This run uses the ASAP7 PDK with modified .lib files. The gates' delay, capacitance and power values were changed, so the results differ from those of the original ASAP7. The other PDK files (.lef, .gds, wire RC) are unchanged.

<file path="src/rtl/ling_seq_adder.sv">
// Nibble-serial WIDTH-bit adder built around one shared 4-bit Ling carry slice.
// Defining ADDSUB_SUB_EN adds the op port and a - b support.

module ling_slice4 (
   input  logic [3:0] i_a,
   input  logic [3:0] i_b,
   input  logic       i_c,
   output logic [3:0] o_s,
   output logic       o_c
);
   logic [3:0] w_g;
   logic [3:0] w_t;
   logic [3:0] w_p;
   logic [3:0] w_h;
   logic [3:0] w_c;

   assign w_g = i_a & i_b;
   assign w_t = i_a | i_b;
   assign w_p = i_a ^ i_b;

   // Pseudo-carries H_i; the real carry is recovered as c_i = t_i & H_i.
   assign w_h[0] = w_g[0] | i_c;
   assign w_h[1] = w_g[1] | w_g[0] | (w_t[0] & i_c);
   assign w_h[2] = w_g[2] | w_g[1] | (w_t[1] & w_g[0]) | (w_t[1] & w_t[0] & i_c);
   assign w_h[3] = w_g[3] | w_g[2] | (w_t[2] & w_g[1]) | (w_t[2] & w_t[1] & w_g[0])
                 | (w_t[2] & w_t[1] & w_t[0] & i_c);

   assign w_c = w_t & w_h;
   assign o_s = w_p ^ {w_c[2:0], i_c};
   assign o_c = w_c[3];
endmodule

module ling_seq_adder #(
   parameter int WIDTH = 32
) (
   input  logic             clk,
   input  logic             rst_n,
   input  logic             in_valid,
   output logic             in_ready,
   input  logic [WIDTH-1:0] a,
   input  logic [WIDTH-1:0] b,
   input  logic             cin,
`ifdef ADDSUB_SUB_EN
   input  logic             op,
`endif
   input  logic             flush,
   output logic             out_valid,
   input  logic             out_ready,
   output logic [WIDTH-1:0] sum,
   output logic             cout,
   output logic             ovf,
   output logic             busy
);
   localparam int N    = WIDTH / 4;
   localparam int IDXW = (N > 1) ? $clog2(N) : 1;
   localparam logic [IDXW-1:0] LAST_IDX = IDXW'(N - 1);

   typedef enum logic [1:0] {
      S_IDLE = 2'd0,
      S_RUN  = 2'd1,
      S_DONE = 2'd2
   } state_t;

   state_t            r_state;
   logic [IDXW-1:0]   r_idx;
   logic              r_carry;
   logic [WIDTH-1:0]  r_a;
   logic [WIDTH-1:0]  r_b;
   logic [WIDTH-1:0]  r_sum;
   logic              r_cout;
   logic              r_ovf;
   logic              r_out_valid;
   logic              r_busy;

   logic [3:0]        w_slice_sum;
   logic              w_slice_cout;

   ling_slice4 u_slice (
      .i_a (r_a[{r_idx, 2'b00} +: 4]),
      .i_b (r_b[{r_idx, 2'b00} +: 4]),
      .i_c (r_carry),
      .o_s (w_slice_sum),
      .o_c (w_slice_cout)
   );

   assign in_ready  = (r_state == S_IDLE);
   assign out_valid = r_out_valid;
   assign sum       = r_sum;
   assign cout      = r_cout;
   assign ovf       = r_ovf;
   assign busy      = r_busy;

   // Sequencer: accept, step one nibble per edge, hold the result until taken.
   always_ff @(posedge clk or negedge rst_n) begin
      if (!rst_n) begin
         r_state     <= S_IDLE;
         r_idx       <= {IDXW{1'b0}};
         r_carry     <= 1'b0;
         r_a         <= {WIDTH{1'b0}};
         r_b         <= {WIDTH{1'b0}};
         r_sum       <= {WIDTH{1'b0}};
         r_cout      <= 1'b0;
         r_ovf       <= 1'b0;
         r_out_valid <= 1'b0;
         r_busy      <= 1'b0;
      end else if (flush) begin
         r_state     <= S_IDLE;
         r_idx       <= {IDXW{1'b0}};
         r_carry     <= 1'b0;
         r_sum       <= {WIDTH{1'b0}};
         r_cout      <= 1'b0;
         r_ovf       <= 1'b0;
         r_out_valid <= 1'b0;
         r_busy      <= 1'b0;
      end else begin
         case (r_state)
            S_IDLE: begin
               if (in_valid) begin
                  r_a     <= a;
`ifdef ADDSUB_SUB_EN
                  r_b     <= op ? ~b : b;
                  r_carry <= op ? 1'b1 : cin;
`else
                  r_b     <= b;
                  r_carry <= cin;
`endif
                  r_idx   <= {IDXW{1'b0}};
                  r_sum   <= {WIDTH{1'b0}};
                  r_state <= S_RUN;
                  r_busy  <= 1'b1;
               end
            end
            S_RUN: begin
               r_sum[{r_idx, 2'b00} +: 4] <= w_slice_sum;
               r_carry <= w_slice_cout;
               if (r_idx == LAST_IDX) begin
                  r_idx       <= {IDXW{1'b0}};
                  r_cout      <= w_slice_cout;
                  // Sign of the result is the top bit of the nibble being written now.
                  r_ovf       <= (r_a[WIDTH-1] == r_b[WIDTH-1]) &&
                                 (w_slice_sum[3] != r_a[WIDTH-1]);
                  r_out_valid <= 1'b1;
                  r_state     <= S_DONE;
               end else begin
                  r_idx <= r_idx + {{(IDXW-1){1'b0}}, 1'b1};
               end
            end
            S_DONE: begin
               if (out_ready) begin
                  r_out_valid <= 1'b0;
                  r_busy      <= 1'b0;
                  r_state     <= S_IDLE;
               end
            end
            default: begin
               r_state     <= S_IDLE;
               r_idx       <= {IDXW{1'b0}};
               r_out_valid <= 1'b0;
               r_busy      <= 1'b0;
            end
         endcase
      end
   end
endmodule

</file>
<file path="config.mk">
export PLATFORM = asap7
export DESIGN_NAME = ling_seq_adder
export DESIGN_NICKNAME = d
export VERILOG_FILES = /design/src/rtl/ling_seq_adder.sv
export SDC_FILE = /design/constraint.sdc
export NUM_CORES = 1
export LEC_CHECK = 0
export ABC_AREA = 1
export BC_NLDM_LIB_FILES = /design/modified/asap7sc7p5t_AO_RVT_FF_nldm_211120.lib /design/modified/asap7sc7p5t_INVBUF_RVT_FF_nldm_220122.lib /design/modified/asap7sc7p5t_OA_RVT_FF_nldm_211120.lib /design/modified/asap7sc7p5t_SIMPLE_RVT_FF_nldm_211120.lib /design/modified/asap7sc7p5t_SEQ_RVT_FF_nldm_220123.lib
export CAP_MARGIN = 20
export CORE_AREA = 1 1 16.5 15.2
export CORNER = BC
export DETAILED_ROUTE_END_ITERATION = 16
export DIE_AREA = 0 0 17.5 16.2
export DONT_BUFFER_PORTS = 1
export PLACE_DENSITY = 0.63
export REMOVE_ABC_BUFFERS = 1
export SLEW_MARGIN = 20
export SYNTH_ARGS = -nofsm -noshare
export SYNTH_HDL_FRONTEND = slang
export SYNTH_SLANG_ARGS = --single-unit
</file>
<file path="constraint.sdc">
# times in ps, capacitances in fF
create_clock -name clk -period 323 [get_ports clk]
set_clock_uncertainty 15 [all_clocks]
set_input_delay 48.45 -clock clk [delete_from_list [all_inputs] [get_ports clk]]
set_output_delay 48.45 -clock clk [all_outputs]
set_load 2 [all_outputs]
</file>
<file path="asap7_excerpts/config.mk">
# Excerpt of asap7/config.mk
# The design's config.mk overrides what is set with ?=.
export DONT_USE_CELLS          = *x1p*_ASAP7* *xp*_ASAP7*
export DONT_USE_CELLS          += SDF* ICG*
export PLACE_DENSITY ?= 0.60
export MIN_ROUTING_LAYER       ?= M2
export MIN_CLK_ROUTING_LAYER   ?= M4
export MAX_ROUTING_LAYER       ?= M7
</file>
<file path="asap7_excerpts/tech.lef">
# Excerpt of asap7/lef/asap7_tech_1x_201209.lef
LAYER M1
  TYPE ROUTING ;
  DIRECTION VERTICAL ;
  PITCH 0.036 ;
  WIDTH 0.018 ;
END M1
LAYER M2
  TYPE ROUTING ;
  DIRECTION HORIZONTAL ;
  WIDTH 0.018 ;
  PITCH 0.045 0.036 ;
END M2
LAYER M3
  TYPE ROUTING ;
  DIRECTION VERTICAL ;
  PITCH 0.036 ;
  WIDTH 0.018 ;
END M3
LAYER M4
  TYPE ROUTING ;
  DIRECTION HORIZONTAL ;
  PITCH 0.048 ;
  WIDTH 0.024 ;
END M4
LAYER M5
  TYPE ROUTING ;
  DIRECTION VERTICAL ;
  PITCH 0.048 ;
  WIDTH 0.024 ;
END M5
LAYER M6
  TYPE ROUTING ;
  DIRECTION HORIZONTAL ;
  PITCH 0.064 ;
  WIDTH 0.032 ;
END M6
LAYER M7
  TYPE ROUTING ;
  DIRECTION VERTICAL ;
  PITCH 0.064 ;
  WIDTH 0.032 ;
  TYPE ROUTING ;
  DIRECTION VERTICAL ;
END M7
# Excerpt of asap7/lef/asap7sc7p5t_28_R_1x_220121a.lef
SITE asap7sc7p5t
  CLASS CORE ;
  SIZE 0.054 BY 0.270 ;
END asap7sc7p5t
</file>
<file path="asap7_excerpts/setRC.tcl">
# Excerpt of asap7/setRC.tcl
# Resistance in kohm and capacitance in fF, per um of wire. Final timing uses extracted values instead.
set_layer_rc -layer M2 -resistance 4.62311E-02 -capacitance 1.84542E-01
set_layer_rc -layer M3 -resistance 3.63251E-02 -capacitance 1.53955E-01
set_layer_rc -layer M4 -resistance 2.03083E-02 -capacitance 1.89434E-01
set_layer_rc -layer M5 -resistance 1.93005E-02 -capacitance 1.71593E-01
set_layer_rc -layer M6 -resistance 1.18619E-02 -capacitance 1.76146E-01
set_layer_rc -layer M7 -resistance 1.25311E-02 -capacitance 1.47030E-01
set_wire_rc -signal -resistance 3.23151E-02 -capacitance 1.73323E-01
set_wire_rc -clock -resistance 5.13971E-02 -capacitance 1.44549E-01
</file>
<file path="asap7_excerpts/modified/cells.lib">
/* Modified .lib (not the original ASAP7 values) */
/* Excerpt of the modified library that the flow read. It holds, for a selection of cell families,
   the type with the most instances after synthesis (run 1). Some cells of the worst setup path
   after layout (run 1) are included. Delay tables are given for some arcs of that path, cut to the
   rows and columns near its slews and loads. Of an arc's conditions, only those that set its delay
   on the path are kept. The other tables are samples, cut to their first index points. All files
   have the units and conditions of the first. Everything else is left out. */
/* /design/modified/asap7sc7p5t_AO_RVT_FF_nldm_211120.lib (modified) */
library (asap7sc7p5t_AO_RVT_FF_nldm_211120) {
  delay_model : table_lookup;
  capacitive_load_unit (1,ff);
  leakage_power_unit : "1pW";
  time_unit : "1ps";
  voltage_unit : "1V";
  nom_voltage : 0.77;
  lu_table_template (delay_template_7x7_x1) {
    variable_1 : input_net_transition;
    variable_2 : total_output_net_capacitance;
  }
  power_lut_template (power_template_7x7_x1) {
    variable_1 : input_transition_time;
    variable_2 : total_output_net_capacitance;
  }
  cell (AO21x1_ASAP7_75t_R) {
    area : 0.08748;
    leakage_power () {
      value : 59.871;
    }
    pin (Y) {
      direction : output;
      function : "(A1 * A2) + (B)";
      internal_power () {
        related_pin : "B";
        when : "(!A1 * !A2)";
        rise_power (power_template_7x7_x1) {
          index_1 ("5, 10");
          index_2 ("0.72, 1.44, 2.88");
          values ( \
            "0.156949, 0.164333, 0.170736", \
            "0.149413, 0.155489, 0.162117" \
          );
        }
      }
    }
    pin (A1) {
      direction : input;
      capacitance : 0.644808;
    }
    pin (A2) {
      direction : input;
      capacitance : 0.65954;
    }
    pin (B) {
      direction : input;
      capacitance : 0.659842;
    }
  }
  cell (AO22x2_ASAP7_75t_R) {
    area : 0.1458;
    pin (Y) {
      direction : output;
      function : "(A1 * A2) + (B1 * B2)";
      timing () {
        related_pin : "B1";
        timing_sense : positive_unate;
        timing_type : combinational;
        when : "(!A1 * A2 * B2)";
        cell_fall (delay_template_7x7_x1) {
          index_1 ("20, 40");
          index_2 ("1.44, 2.88, 5.76");
          values ( \
            "39.1613, 43.3485, 50.3109", \
            "48.3437, 52.6341, 59.6287" \
          );
        }
      }
    }
    pin (A1) {
      direction : input;
      capacitance : 0.595612;
    }
    pin (A2) {
      direction : input;
      capacitance : 0.647341;
    }
    pin (B1) {
      direction : input;
      capacitance : 0.633756;
    }
    pin (B2) {
      direction : input;
      capacitance : 0.674717;
    }
  }
}
/* /design/modified/asap7sc7p5t_INVBUF_RVT_FF_nldm_220122.lib (modified) */
library (asap7sc7p5t_INVBUF_RVT_FF_nldm_211120) {
  lu_table_template (delay_template_7x7_x1) {
    variable_1 : input_net_transition;
    variable_2 : total_output_net_capacitance;
  }
  cell (BUFx2_ASAP7_75t_R) {
    area : 0.0729;
    leakage_power () {
      value : 65.2339;
    }
    pin (Y) {
      direction : output;
      function : "A";
    }
    pin (A) {
      direction : input;
      capacitance : 0.623205;
    }
  }
  cell (BUFx6f_ASAP7_75t_R) {
    area : 0.1458;
    pin (Y) {
      direction : output;
      function : "A";
      timing () {
        related_pin : "A";
        timing_sense : positive_unate;
        timing_type : combinational;
        cell_fall (delay_template_7x7_x1) {
          index_1 ("20, 40");
          index_2 ("11.52, 23.04");
          values ( \
            "23.4983, 28.9782", \
            "28.7314, 34.3294" \
          );
        }
      }
    }
    pin (A) {
      direction : input;
      capacitance : 1.43981;
    }
  }
  cell (INVx1_ASAP7_75t_R) {
    area : 0.04374;
    leakage_power () {
      value : 20.222;
    }
    pin (Y) {
      direction : output;
      function : "!A";
      timing () {
        related_pin : "A";
        timing_sense : negative_unate;
        timing_type : combinational;
        cell_fall (delay_template_7x7_x1) {
          index_1 ("20, 40, 80");
          index_2 ("1.44, 2.88");
          values ( \
            "9.55059, 13.4974", \
            "12.2357, 17.5726", \
            "15.5335, 22.5797" \
          );
        }
      }
    }
    pin (A) {
      direction : input;
      capacitance : 0.731576;
    }
  }
}
/* /design/modified/asap7sc7p5t_OA_RVT_FF_nldm_211120.lib (modified) */
library (asap7sc7p5t_OA_RVT_FF_nldm_211120) {
  lu_table_template (delay_template_7x7_x1) {
    variable_1 : input_net_transition;
    variable_2 : total_output_net_capacitance;
  }
  cell (OAI21x1_ASAP7_75t_R) {
    area : 0.11664;
    leakage_power () {
      value : 87.9116;
    }
    pin (Y) {
      direction : output;
      function : "(!A1 * !A2) + (!B)";
      timing () {
        related_pin : "A2";
        timing_sense : negative_unate;
        timing_type : combinational;
        cell_rise (delay_template_7x7_x1) {
          index_1 ("5, 10, 20, 40");
          index_2 ("0.72, 1.44");
          values ( \
            "8.61341, 10.7355", \
            "9.94054, 12.0927", \
            "12.0032, 14.4615", \
            "14.9946, 17.9966" \
          );
        }
      }
    }
    pin (A1) {
      direction : input;
      capacitance : 1.52423;
    }
    pin (A2) {
      direction : input;
      capacitance : 1.32707;
    }
    pin (B) {
      direction : input;
      capacitance : 1.69603;
    }
  }
}
/* /design/modified/asap7sc7p5t_SIMPLE_RVT_FF_nldm_211120.lib (modified) */
library (asap7sc7p5t_SIMPLE_RVT_FF_nldm_250407) {
  lu_table_template (delay_template_7x7) {
    variable_1 : input_net_transition;
    variable_2 : total_output_net_capacitance;
  }
  power_lut_template (power_template_7x7) {
    variable_1 : input_transition_time;
    variable_2 : total_output_net_capacitance;
  }
  cell (AND2x2_ASAP7_75t_R) {
    area : 0.08748;
    cell_leakage_power : 64.8865;
    leakage_power () {
      value : 64.8865;
    }
    pin (Y) {
      direction : output;
      function : "(A * B)";
      timing () {
        related_pin : "A";
        timing_sense : positive_unate;
        timing_type : combinational;
        cell_rise (delay_template_7x7) {
          index_1 ("5, 10, 20");
          index_2 ("1.44, 2.88, 5.76");
          values ( \
            "18.7645, 21.9776, 27.5201", \
            "20.017, 23.227, 28.7622", \
            "22.2523, 25.4793, 31.0309" \
          );
        }
      }
    }
    pin (A) {
      direction : input;
      capacitance : 0.537251;
    }
    pin (B) {
      direction : input;
      capacitance : 0.54816;
    }
  }
  cell (FAx1_ASAP7_75t_R) {
    area : 0.20412;
    cell_leakage_power : 119.253;
    leakage_power () {
      value : 119.253;
    }
    pin (CON) {
      direction : output;
      function : "(!A * !B) + (!A * !CI) + (!B * !CI)";
      timing () {
        related_pin : "B";
        timing_sense : negative_unate;
        timing_type : combinational;
        when : "(!A * CI)";
        cell_rise (delay_template_7x7) {
          index_1 ("10, 20");
          index_2 ("1.44, 2.88");
          values ( \
            "25.4612, 34.9564", \
            "29.1774, 38.741" \
          );
        }
      }
    }
    pin (SN) {
      direction : output;
      function : "(A * B * !CI) + (A * !B * CI) + (!A * B * CI) + (!A * !B * !CI)";
    }
    pin (A) {
      direction : input;
      capacitance : 2.12501;
    }
    pin (B) {
      direction : input;
      capacitance : 2.33166;
    }
    pin (CI) {
      direction : input;
      capacitance : 1.71734;
    }
  }
  cell (NAND2x1_ASAP7_75t_R) {
    area : 0.08748;
    cell_leakage_power : 46.0044;
    leakage_power () {
      value : 46.0044;
    }
    pin (Y) {
      direction : output;
      function : "(!A) + (!B)";
      timing () {
        related_pin : "A";
        timing_sense : negative_unate;
        timing_type : combinational;
        cell_rise (delay_template_7x7) {
          index_1 ("5, 10, 20");
          index_2 ("0.72, 1.44");
          values ( \
            "9.69368, 12.1965", \
            "11.7425, 14.2603", \
            "15.3679, 18.3636" \
          );
        }
      }
    }
    pin (A) {
      direction : input;
      capacitance : 1.2732;
    }
    pin (B) {
      direction : input;
      capacitance : 1.27505;
    }
  }
  cell (NOR2x1_ASAP7_75t_R) {
    area : 0.08748;
    cell_leakage_power : 45.4142;
    leakage_power () {
      value : 45.4142;
    }
    pin (Y) {
      direction : output;
      function : "(!A * !B)";
      timing () {
        related_pin : "A";
        timing_sense : negative_unate;
        timing_type : combinational;
        cell_fall (delay_template_7x7) {
          index_1 ("5, 10, 20");
          index_2 ("0.72, 1.44, 2.88");
          values ( \
            "7.17554, 9.01344, 12.5602", \
            "8.72883, 10.5849, 14.1528", \
            "11.0916, 13.4444, 17.3904" \
          );
        }
      }
      internal_power () {
        related_pin : "B";
        rise_power (power_template_7x7) {
          index_1 ("5, 10, 20");
          index_2 ("0.72, 1.44, 2.88");
          values ( \
            "0.536155, 0.548545, 0.558511", \
            "0.522379, 0.532654, 0.546196", \
            "0.519944, 0.525158, 0.533794" \
          );
        }
      }
    }
    pin (A) {
      direction : input;
      capacitance : 0.99139;
    }
    pin (B) {
      direction : input;
      capacitance : 1.00481;
    }
  }
  cell (OR2x2_ASAP7_75t_R) {
    area : 0.08748;
    cell_leakage_power : 66.2154;
    leakage_power () {
      value : 66.2154;
    }
    pin (Y) {
      direction : output;
      function : "(A) + (B)";
      timing () {
        related_pin : "A";
        timing_sense : positive_unate;
        timing_type : combinational;
        cell_rise (delay_template_7x7) {
          index_1 ("5, 10");
          index_2 ("1.44, 2.88, 5.76");
          values ( \
            "23.9966, 27.9535, 34.929", \
            "26.6186, 30.5652, 37.5537" \
          );
        }
      }
    }
    pin (A) {
      direction : input;
      capacitance : 0.654496;
    }
    pin (B) {
      direction : input;
      capacitance : 0.652128;
    }
  }
  cell (TIEHIx1_ASAP7_75t_R) {
    area : 0.04374;
    cell_leakage_power : 0.890791;
    leakage_power () {
      value : 0.890791;
    }
    pin (H) {
      direction : output;
      function : "1";
    }
  }
  cell (XNOR2x1_ASAP7_75t_R) {
    area : 0.17496;
    cell_leakage_power : 92.9036;
    leakage_power () {
      value : 92.9036;
    }
    pin (Y) {
      direction : output;
      function : "(A * B) + (!A * !B)";
      timing () {
        related_pin : "A";
        timing_sense : positive_unate;
        timing_type : combinational;
        when : "B";
        cell_rise (delay_template_7x7) {
          index_1 ("20, 40, 80");
          index_2 ("0.72, 1.44, 2.88");
          values ( \
            "31.1284, 33.5714, 37.7526", \
            "37.4267, 39.8944, 44.1663", \
            "45.9274, 48.5239, 52.8625" \
          );
        }
      }
    }
    pin (A) {
      direction : input;
      capacitance : 1.76528;
    }
    pin (B) {
      direction : input;
      capacitance : 1.7842;
    }
  }
}
/* /design/modified/asap7sc7p5t_SEQ_RVT_FF_nldm_220123.lib (modified) */
library (asap7sc7p5t_SEQ_RVT_FF_nldm_220123) {
  lu_table_template (delay_template_7x7) {
    variable_1 : input_net_transition;
    variable_2 : total_output_net_capacitance;
  }
  power_lut_template (passive_power_template_7x1) {
    variable_1 : input_transition_time;
  }
  cell (DFFASRHQNx1_ASAP7_75t_R) {
    area : 0.37908;
    leakage_power () {
      value : 181.137;
    }
    pin (QN) {
      direction : output;
      function : "IQN";
      timing () {
        related_pin : "CLK";
        timing_sense : non_unate;
        timing_type : rising_edge;
        cell_fall (delay_template_7x7) {
          index_1 ("10, 20, 40, 80");
          index_2 ("1.44, 2.88");
          values ( \
            "43.2372, 49.7433", \
            "46.1171, 52.6321", \
            "50.3883, 56.8938", \
            "56.0618, 62.571" \
          );
        }
      }
    }
    pin (CLK) {
      direction : input;
      capacitance : 0.56353;
      internal_power () {
        when : "(!D * !RESETN * !SETN * !QN)";
        rise_power (passive_power_template_7x1) {
          index_1 ("5, 10, 20");
          values ( \
            "0.42147, 0.415372, 0.409465" \
          );
        }
      }
    }
    pin (D) {
      direction : input;
      capacitance : 0.69824;
    }
    pin (RESETN) {
      direction : input;
      capacitance : 0.899258;
    }
    pin (SETN) {
      direction : input;
      capacitance : 1.3042;
    }
    ff (IQN,IQNN) {
      clear : "!SETN";
      clocked_on : "CLK";
      next_state : "!D";
      preset : "!RESETN";
    }
  }
}
</file>
# results with the modified .lib
### Yosys cells after proc, flatten, opt, wreduce, memory -nomap -nowiden

Cells that the tools add are included.

| operators by class | value |
|---|---|
| add/sub/neg operators | 2 |
| divide/modulo/power cells | 0 |
| bitwise gates (word level) | 25 |
| reductions and logical operators | 12 |
| $mul | 0 |
| order comparisons | 0 |
| shifts and indexed selects | 4 |
| equal/unequal tests | 11 |
| mux-type cells | 29 |

Operators by type and width:

| kind | count |
|---|---|
| 2-to-1 mux 32 bit | 2 |
| one-hot mux 32 bit (2 select lines) | 1 |
| variable part select 32 x 6 -> 4 bit | 2 |
| bitwise mux 32 bit | 1 |
| variable shift 4 x 7 -> 32 bit (first input constant) | 1 |
| variable part select 4 x 7 -> 32 bit | 1 |
| 2-to-1 mux 1 bit | 13 |
| AND reduction 3 bit | 4 |
| bitwise OR 1 bit | 10 |
| bitwise AND 1 bit | 9 |
| 2-to-1 mux 3 bit | 3 |
| one-hot mux 3 bit (3 select lines) | 1 |
| bitwise AND 4 bit | 2 |
| 2-to-1 mux 2 bit | 4 |
| bitwise XOR 4 bit | 2 |
| negator 5 -> 7 bit | 1 |
| != test 3 bit (second input constant) | 2 |
| one-hot mux 1 bit (3 select lines) | 2 |
| one-hot mux 2 bit (3 select lines) | 1 |
| AND reduction 2 bit | 3 |
| != test 2 bit (second input constant) | 2 |
| bitwise OR 4 bit | 1 |
| nonzero test 2 bit | 2 |
| adder 3 x 1 -> 3 bit (second input constant) | 1 |
| other kinds (12) | 12 |

| storage, ports and cells | value |
|---|---|
| memories | 0 |
| word-level logic and storage cells | 93 |
| bits in read-only memories | 0 |
| bits in latches | 0 |
| RAM bits | 0 |
| register bits | 106 |
| input bits | 70 |

### Longest topological paths before layout

Gate-level depths: netlist (run 1).

| depth | value |
|---|---|
| depth after elaboration | 13 |
| depth in mapped cells | 19 |

### Hierarchy

Synthesis (run 1) repeated with hierarchy kept, for this count alone.

| second synthesis, totals | value |
|---|---|
| cells, all modules | 620 |
| area total of the unflattened synthesis | 92.321 um^2 |

Modules (own cells, without submodules):

| module | instances | area each (um^2) | sequential area each (um^2) | cells an instance |
|---|---|---|---|---|
| ling_seq_adder | 1 | 88.165 | 40.182 | 583 |
| ling_slice4 | 1 | 4.155 | 0.000 | 37 |

### Worst setup path before layout (run 1)

OpenSTA, ideal clock, no wires.

| timing path | value |
|---|---|
| path type | flip-flop to flip-flop |
| start | register r_idx[0] |
| end | register r_sum[0], in the netlist sum[0] |
| path slack | -13.3 ps |
| period minus slack after synthesis | 336.3 ps |
| library setup time | 16.1 ps |
| cell stages (with the launch flop) | 12 |
| data arrival time | 305.2 ps |
| data required time | 291.9 ps |
| path buffers | 2 |
| cell sequence | DFFASRHQNx1 > BUFx12f > INVx8 > BUFx6f > NOR2x1 > NOR2x1 > NOR2x1 > NOR3x1 > NOR2x1 > INVx1 > FAx1 > AO32x1 |

| on the way | value |
|---|---|
| longest elaborated chain between the ends | 11 |
| elaborated cells between the ends (all ways) | 23 |
| classes of those cells | add/sub: 1; shift: 4; mux: 3; bitwise: 15 |

Ends and longest elaborated chain:

| element | RTL line | RTL |
|---|---|---|
| start, declared | 65 | `logic [IDXW-1:0] r_idx;` |
| start signal, assigned | 97 | `r_idx <= {IDXW{1'b0}};` |
| start signal, assigned | 108 | `r_idx <= {IDXW{1'b0}};` |
| start signal, assigned | 127 | `r_idx <= {IDXW{1'b0}};` |
| variable part select 32 x 6 -> 4 bit, on equally long branches | 79, 80 |  |
| bitwise AND 4 bit or bitwise OR 4 bit (tied branches) | 17, 18 |  |
| bitwise OR 1 bit or bitwise AND 1 bit (tied branches) (2 in a row) | 24 | `assign w_h[2] = w_g[2] \| w_g[1] \| (w_t[1] & w_g[0]) \| (w_t[1] & w_t[0] & i_c);` |
| bitwise OR 1 bit | 24 |  |
| bitwise AND 4 bit | 28 | `assign w_c = w_t & w_h;` |
| bitwise XOR 4 bit | 29 | `assign o_s = w_p ^ {w_c[2:0], i_c};` |
| variable part select 4 x 7 -> 32 bit | 134 | `r_sum[{r_idx, 2'b00} +: 4] <= w_slice_sum;` |
| bitwise mux 32 bit * | 134 |  |
| one-hot mux 32 bit (2 select lines) * | 116 | `case (r_state)` |
| 2-to-1 mux 32 bit * | 106 | `end else if (flush) begin` |
| end signal, assigned | 110 | `r_sum <= {WIDTH{1'b0}};` |
| end signal, assigned | 128 | `r_sum <= {WIDTH{1'b0}};` |
| end signal, assigned by index | 134 |  |
| end, declared | 69 | `logic [WIDTH-1:0] r_sum;` |

Mark *: on every way between the ends. The rest lies on a longest branch, timed or not.
A chain may end at the register's enable or synchronous reset.

### Worst setup path in the final report (run 1)

| timing path | value |
|---|---|
| start | register r_idx[0] |
| end | register r_sum[25], in the netlist sum[25] |

The elaborated chain is that of the path after synthesis.

### Use of the excerpt's cells after synthesis (run 1)

Instances and area:

| library cell | count | total area (um^2) |
|---|---|---|
| NOR2x1 | 219 | 19.158 |
| DFFASRHQNx1 | 106 | 40.182 |
| AO21x1 | 74 | 6.474 |
| INVx1 | 70 | 3.062 |
| BUFx2 | 20 | 1.458 |
| OAI21x1 | 18 | 2.100 |
| AND2x2 | 14 | 1.225 |
| NAND2x1 | 11 | 0.962 |
| OR2x2 | 3 | 0.262 |
| BUFx6f | 2 | 0.292 |
| FAx1 | 1 | 0.204 |
| XNOR2x1 | 1 | 0.175 |
| TIEHIx1 | 1 | 0.044 |
| types not in the excerpt (17) | 70 | 9.448 |
| all cells | 610 | 85.045 |

### Worst setup path after layout (run 1), arc by arc

With extracted wires. A load is pins plus wire; the timer also models wire resistance, so a delay can differ from the table's value at that load.

| start of the path | value |
|---|---|
| path type | flip-flop to flip-flop |
| clock arrival at the launching flip-flop | 58.8 ps |

Arcs:

| library cell | pins | edges | input wire delay (ps) | input transition (ps) | fanout | output load (fF) | arc delay (ps) |
|---|---|---|---|---|---|---|---|
| DFFASRHQNx1 | CLK -> QN | rise -> fall | 0.0 | 29.6 | 2 | 2.53 | 53.0 |
| BUFx6f | A -> Y | fall -> fall | 0.2 | 26.2 | 6 | 13.79 | 25.5 |
| BUFx3 | A -> Y | fall -> fall | 1.4 | 19.2 | 5 | 5.48 | 23.2 |
| NOR2x1 | A -> Y | fall -> rise | 0.4 | 14.8 | 1 | 1.14 | 10.4 |
| NOR2x1 | A -> Y | rise -> fall | 0.1 | 14.9 | 1 | 1.41 | 11.9 |
| OAI21x1 | A2 -> Y | fall -> rise | 0.1 | 13.2 | 1 | 1.08 | 11.7 |
| NOR2x1 | B -> Y | rise -> fall | 0.1 | 14.6 | 1 | 1.23 | 9.7 |
| NOR2x1 | B -> Y | fall -> rise | 0.2 | 13.9 | 3 | 3.53 | 16.5 |
| INVx1 | A -> Y | rise -> fall | 0.2 | 27.3 | 1 | 2.36 | 13.3 |
| FAx1 | B -> CON | fall -> rise | 0.1 | 17.0 | 1 | 1.77 | 30.2 |
| XNOR2x1 | A -> Y | rise -> rise | 0.1 | 48.4 | 1 | 1.46 | 41.7 |
| INVx2 | A -> Y | rise -> fall | 0.1 | 38.8 | 7 | 7.96 | 19.2 |
| AO22x2 | B1 -> Y | fall -> fall | 1.7 | 28.7 | 1 | 0.83 | 41.3 |

| end of the path | value |
|---|---|
| data arrival time | 371.1 ps |
| data required time | 364.0 ps |
| path slack | -7.1 ps |

# results with the modified .lib
==> results of run 1 <==
[per-stage QoR]
stage	hold slack [ps]	instances
4_1_cts	1.36	971
3_5_place_dp	23.9	812
3_3_place_gp	23.8	812
6_report	2.91	973
2_1_floorplan	16.0	688
5_1_grt	0.472	973
[routing by layer]
layer  global-route usage, %  wire length, um  vias up
M7                         0                0        -
M6                         0                0        0
M5                      1.74               47        0
M4                      2.75              173       55
M3                      14.9              823      301
M2                      17.6              667     3182
M1                         -                -     2309
[registers in the layout (all words and copies together), names as in the netlist]
| register | count |
|---|---|
| busy | 1 |
| r_b | 32 |
| ovf | 1 |
| r_idx | 3 |
| r_a | 32 |
| r_state | 2 |
| sum | 32 |
| cout | 1 |
| r_carry | 1 |
| out_valid | 1 |
[final cells by class]
type                    count  area [um2]  area share (%)
flip-flops and latches    106        40.2            38.0
multi-input cells         401        39.1            37.0
repair buffers            165        13.2            12.4
tie cells                 106        4.64            4.39
inverters                  75        3.51            3.33
well taps                 104        3.03            2.87
clock inverters             7        1.17            1.10
clock buffers               9       0.919           0.869
[timing repair]
item,CTS,global route
endpoints found under the setup margin,22,35
endpoints found under the hold margin,175,4
hold buffers,136,1
pin swaps,3,17
setup buffers,7,1
[report_power, final]
| group | leakage, nW | internal [mW] | switching [mW] |
|---|---|---|---|
| Combinational | 30.2 | 0.232 | 0.313 |
| Sequential | 11.0 | 0.568 | 0.0626 |
| Clock | 0.886 | 0.0742 | 0.205 |
| Total | 42.1 | 0.874 | 0.580 |
[cell families (layout without fill, tap and decap cells)]
group / Yosys count / after routing / synth area share, %
AO/OA/AOI/OAI: 133 / 133 / 16.2
XOR/XNOR: 1 / 1 / 0.206
adder cells (fa/ha/maj): 1 / 1 / 0.240
buffers and inverters: 102 / 256 / 7.11
flip-flops: 106 / 106 / 47.2
other: 1 / 106 / 0.0514
AND/OR/NAND/NOR: 266 / 266 / 28.9
[worst paths after layout]
kind / slack (ps) / cells past startpoint / start / to
max: -7 / 12 / r_idx[0] / sum[25]
min: 3 / 3 / in_valid / busy
max reg2reg: -7 / 12 / r_idx[0] / sum[25]
min reg2reg: 27 / 1 / out_valid / out_valid
max in group asynchronous: 214 / 3 / rst_n / r_a[30]
min in group asynchronous: 5 / 3 / rst_n / sum[10]
[cells in the final DEF, fill, tap and decap left out, drive strengths merged]
master     count
NOR2         224
BUF          174
XNOR2          1
AO21          80
NOR3          10
FA             1
OAI21         18
AO22           9
OA21           4
CKINVDC        2
TIEHI        106
NAND2         14
DFFASRHQN    106
INV           80
OR2            3
AO32           5
OA211          2
AND2          14
OAI22         15
OR4            1
[worst min-delay path, stage by stage]
cell and delay, ps:
BUFx2_ASAP7_75t_R 13, OA211x2_ASAP7_75t_R 23, OAI21x1_ASAP7_75t_R 8
==> out/summary.md, run 1 <==
### STA
• fin crit share: 102%
• Worst Max-Slew Pin Slew: 226 ps
• final count of hold timing violations: 0
• Max Freq: 3030 MHz
• setup-violating endpoint count in the final report: 15
• setup repair after global routing missed its margin: true
• Final Worst Setup Slack: -7.13 ps
• relative max-transition margin: 29.3%
• max-slew violation total from the final report: 0
• minimum clock period: 330 ps
• setup TNS: -65.5 ps

### Placed design
• I/O Buffers: 0
• GP Congestion: 0.547
• post-placement cell area: 92.2 um2
• pre-CTS setup slack: -6.02 ps
• dpl hpwl: 1230 um

### GRT
• sum of overflow across all layers after global routing: 0
• Total Routing Usage GR: 7.54%
• pin count of the biggest net entering global routing: 107
• first-pass GRT wire length: 2770 um
• via count of the first global-routing pass: 5660

### Clocking
• count of H-tree levels built during CTS: 3
• Clock Root Buffer: BUFx4_ASAP7_75t_R
• number of sinks driven by the clock tree: 106
• clock tree from TritonCTS: done
• clock slew at the register clock pins of the worst setup and hold paths: 30 ps
• insertion delay to the later sink of the worst-skew pair: 60 ps
• number of buffers created by CTS: 9
• maximum count of clock buffers along a single path: 2

### Finish
• layout filler cell count: 1146
• core utilization of the finished layout: 48.7%
• Final #Nets: 935
• antenna diode count: 0
• final std cell area, no fill: 106 um2
• Syn-to-layout area delta: 24.3%
• proportion of layout cells with a drive suffix above 1: 27.0%

### Logic synthesis
• flops & latches, synth: 106
• Synth cell types: 30
• cell with the most instances after synthesis: NOR2x1_ASAP7_75t_R
• cell types occupying the most area after synthesis: DFFASRHQNx1_ASAP7_75t_R, NOR2x1_ASAP7_75t_R, AO21x1_ASAP7_75t_R
• per-instance average area after synthesis: 0.139 um2
• Yosys warning count: 1
• most frequently used flop master after synthesis: DFFASRHQNx1_ASAP7_75t_R
• sequential area share after synthesis: 47.2%
• share of Yosys cell area claimed by the top area cell type: 47.2%
• netlist area before placement: 85.0 um2
• Synth area leader: DFFASRHQNx1_ASAP7_75t_R
• fraction of registers with async set/reset: 100%
• most used standard cells in the synthesized netlist: NOR2x1_ASAP7_75t_R, DFFASRHQNx1_ASAP7_75t_R, AO21x1_ASAP7_75t_R
• gate count after technology mapping: 610

### Floorplan
• # rows: 52
• die footprint: 284 um2
• Die W: 17.5 um
• boundary pin count: 107
• area of the placeable core: 217 um2
• Die Y-Extent: 16.2 um
• initial core utilization: 39.2%

### Run status
• failing checks: negative setup slack
• status: finished, violations left

### Power and ir drop
• leakage component of the power: 42.1 nW
• power per cell area: 13800 mW/mm2
• IR drop worst, VDD: 3.50 mV
• overall power consumption: 1.45 mW

### Critical path
• gate family responsible for the most delay along the worst path: buffers and inverters
• capturing element type of the critical path: flop
• required time at the worst-slack endpoint: 364 ps
• crit path max fanout: 7
• most used cell, CP: NOR2x1_ASAP7_75t_R
• series of cell instances along the critical path: BUFx6f, BUFx3, NOR2x1, NOR2x1, OAI21x1, NOR2x1, NOR2x1, INVx1, FAx1, XNOR2x1, INVx2, AO22x2
• Largest stage delay, worst path: 53 ps
• critical path launch point type: flop
• Critical path buffers and inverters: 4
• slowest cell on the critical path: DFFASRHQNx1_ASAP7_75t_R
• signal arrival time at the worst endpoint: 371 ps
• crit path kind: flop to flop

### Flow run
• number of max-cap violations: 0

### Routing
• routed wire length per instance: 1.76 um
• first-pass detailed-route iteration total: 2
• post-route DRC violation count: 0
• remaining antenna violation count: 0
• DRC marker count from the first detailed-route iteration: 110
• Detailed Route WL: 1710 um
• routed via count divided by cell count: 6.01
• routed via count: 5847

### Min path
• Hold Path Class: primary input to flop

(Power assumes the default switching activity.)
==> run 2: changes to the inputs <==
CORE_AREA = 1 1 15 13.8   (was 1 1 16.5 15.2)
DIE_AREA = 0 0 16 14.8   (was 0 0 17.5 16.2)
PLACE_DENSITY = 0.73   (was 0.63)
# results with the modified .lib
==> run 2 against run 1 <==
The run now ends clean. Combinational power is essentially flat. First-iteration DRC count grew 6.4%. Sequential power about the same. Worst setup slack improved by 7.3 ps. Core utilization is 11 points higher. Die area fell by 16%. Non-clock buffer count rose by 4. Routed wire length up 0.76%. Clock power rose by 6%. Clock-buffer cell count rose by 2. Hold slack lost 0.59 ps. Largest power group unchanged. Highest routed layer unchanged.
==> out/summary.md, run 2 (synthesized netlist as in run 1, its figures left out) <==
### Finish
• most used cells in the layout excluding fill and tap cells: NOR2x1_ASAP7_75t_R, BUFx2_ASAP7_75t_R, DFFASRHQNx1_ASAP7_75t_R, TIEHIx1_ASAP7_75t_R, AO21x1_ASAP7_75t_R
• Syn-to-layout area delta: 24.2%, about the same
• total area of sequential cells: 40.2 um2, unchanged
• layout filler cell count: 900, -21%
• proportion of layout cells with a drive suffix above 1: 26.2%, -0.81 points
• core utilization of the finished layout: 59.7%, +11 points
• most common cell after layout, fill and taps aside: NOR2x1_ASAP7_75t_R
• antenna diode count: 0, unchanged
• non-filler cells, final: 967, -0.62%
• Final #Nets: 940, +0.53%
• multi-input gate area in the final layout: 38.8 um2, -0.63%

### GRT
• global-route M2 utilization: 21.1%, +3.5 points
• sum of overflow across all layers after global routing: 0, unchanged
• global-route layer with the greatest usage: M2
• via count of the first global-routing pass: 5877, +3.8%
• global-route track usage on M4: 3.31%, +0.56 points
• global-route track usage on M3: 18.3%, +3.4 points
• pin count of the biggest net entering global routing: 107, unchanged
• Total Routing Usage GR: 9.19%, +1.6 points
• first-pass GRT wire length: 2810 um, +1.3%

### STA
• minimum clock period: 323 ps, -7.28 ps
• Max Freq: 3100 MHz, +2.3%
• setup-violating endpoint count in the final report: 0, -15
• fin crit share: 100%, -2.3 points
• setup repair after global routing missed its margin: true
• relative max-transition margin: 43.8%, +14 points
• max-slew violation total from the final report: 0, unchanged
• final count of hold timing violations: 0, unchanged
• Worst Max-Slew Pin Slew: 180 ps, -46.3 ps

### Min path
• hold path cells: 4, +1
• Hold Path Class: primary input to flop
• Endpoint, Worst Hold: r_carry
• hold path start: cin

### Critical path
• R2R Setup Slk: 0.2 ps, +7 ps
• critical path launch point type: flop
• FF-to-FF End: ovf
• crit path max fanout: 14, +7
• required time at the worst-slack endpoint: 354 ps, -10 ps
• FF-to-FF path depth: 15, +3
• r2r startpoint: r_idx[0]
• capturing element type of the critical path: flop
• signal arrival time at the worst endpoint: 354 ps, -17 ps
• crit path kind: flop to flop

### Placed design
• I/O Buffers: 0, unchanged
• number of cells after detailed placement: 809, -0.37%
• GP Congestion: 0.584, +6.7%
• dpl hpwl: 1210 um, -1.5%

### Clocking
• clock tree from TritonCTS: done
• number of buffers created by CTS: 9, unchanged
• insertion delay to the later sink of the worst-skew pair: 60 ps, about the same
• count of H-tree levels built during CTS: 3, unchanged
• Clock Root Buffer: BUFx4_ASAP7_75t_R
• clock slew at the register clock pins of the worst setup and hold paths: 28 ps, about the same
• number of sinks driven by the clock tree: 106, unchanged
• maximum count of clock buffers along a single path: 2, unchanged

### Routing
• routed wire length per instance: 1.78 um, +1.4%
• post-route DRC violation count: 0, unchanged
• routed via count: 5967, +2.1%
• DRC marker count from the first detailed-route iteration: 117, +6.4%
• first-pass detailed-route iteration total: 4, +2
• remaining antenna violation count: 0, unchanged
• routed via count divided by cell count: 6.17, +2.7%
• Detailed Route WL: 1730 um, +0.76%

### Power and ir drop
• cell-internal power: 910 uW, +4.1%
• combinational cell fraction of total power: 36.9%, -0.6 points
• clock network power share: 20.1%, +0.9 points
• leakage component of the power: 42.0 nW, about the same
• NetSw: 560 uW, -3.5%
• sequential share of power: 43.0%, -0.4 points
• Sw Share: 38.1%, -1.8 points
• IR drop worst, VDD: 3.38 mV, -3.5%
• power per cell area: 13900 mW/mm2, +1.2%

### Flow run
• number of max-cap violations: 0, unchanged

### Floorplan
• initial core utilization: 48.1%, +8.9 points
• die footprint: 237 um2, -16%
• Die Y-Extent: 14.8 um, -8.6%
• Die W: 16 um, -8.6%
• # rows: 47, -9.6%
• area of the placeable core: 177 um2, -18%
• boundary pin count: 107, unchanged

### Run status
• status: complete, no violations

==> run 2: critical path: stages, from the launching register on <==
cell	delay (ps)
DFFASRHQNx1_ASAP7_75t_R	52
BUFx6f_ASAP7_75t_R	27
INVx4_ASAP7_75t_R	20
NOR2x1_ASAP7_75t_R	11
OA21x2_ASAP7_75t_R	21
NOR2x1_ASAP7_75t_R	9
NOR2x1_ASAP7_75t_R	18
NAND2x1_ASAP7_75t_R	22
NOR2x2_ASAP7_75t_R	16
NOR3x2_ASAP7_75t_R	13
NOR2x1_ASAP7_75t_R	10
NOR2x1_ASAP7_75t_R	13
NOR2x2_ASAP7_75t_R	19
INVx3_ASAP7_75t_R	12
NOR2x1_ASAP7_75t_R	11
OAI21x1_ASAP7_75t_R	12
==> run 2: final cells by class <==
cell class                      instances  area share [%]
Tie cell                              106            4.39
Inverter                               75            3.33
Timing Repair inverter                  1          0.0828
Tap cell                               94            2.60
Clock buffer                           11            1.50
Multi-Input combinational cell        401            36.8
Timing Repair Buffer                  169            12.7
Sequential cell                       106            38.1
Clock inverter                          4           0.538
==> run 2: per-layer routing <==
metal / wire length, um / up-vias
M7: 0 / -
M1: - / 2317
M4: 179 / 67
M6: 0 / 0
M2: 651 / 3188
M3: 830 / 395
M5: 63 / 0
==> run 2: stage by stage <==
stage / setup WS [ps] / power (mW) / instance area, um2 / hold WS (ps) / TNS, ps
6_report: 0.152 / 1.47 / 106 / 2.32 / 0
5_1_grt: -13.2 / 1.52 / 106 / 0.598 / -232
4_1_cts: -1.99 / 1.46 / 105 / 0.181 / -11.0
3_5_place_dp: -1.70 / 1.10 / 92.7 / 24.3 / -1.85
3_3_place_gp: 4.47 / 1.09 / 92.7 / 23.8 / 0
2_1_floorplan: -174 / 1.05 / 87.0 / 16.0 / -14277
==> run 2: worst max-delay path by stage <==
stage,from,to,cells after the start
final,r_idx[0],ovf,15
after detailed placement,r_idx[1],ovf,16
after global placement,r_idx[0],ovf,18
after floorplan,r_state[1],r_a[0],5
after CTS,r_idx[0],ovf,18
after global routing,r_idx[0],ovf,18
==> run 2: timing repair <==
item | CTS | global route
pin swaps | 0 | 1
endpoints found under the hold margin | 175 | 2
setup endpoints to repair | 13 | 35
setup buffers | 2 | 2
gates cloned | 0 | 1
hold buffers | 136 | 2
==> run 2: power groups by stage <==
| stage | combinational (mW) | sequential [mW] | clock, mW |
|---|---|---|---|
| floorplan | 0.400 | 0.646 | 0 |
| global placement | 0.444 | 0.647 | 0 |
| detailed placement | 0.450 | 0.647 | 0 |
| CTS | 0.534 | 0.633 | 0.297 |
| global route | 0.572 | 0.637 | 0.311 |
| finish | 0.543 | 0.632 | 0.295 |
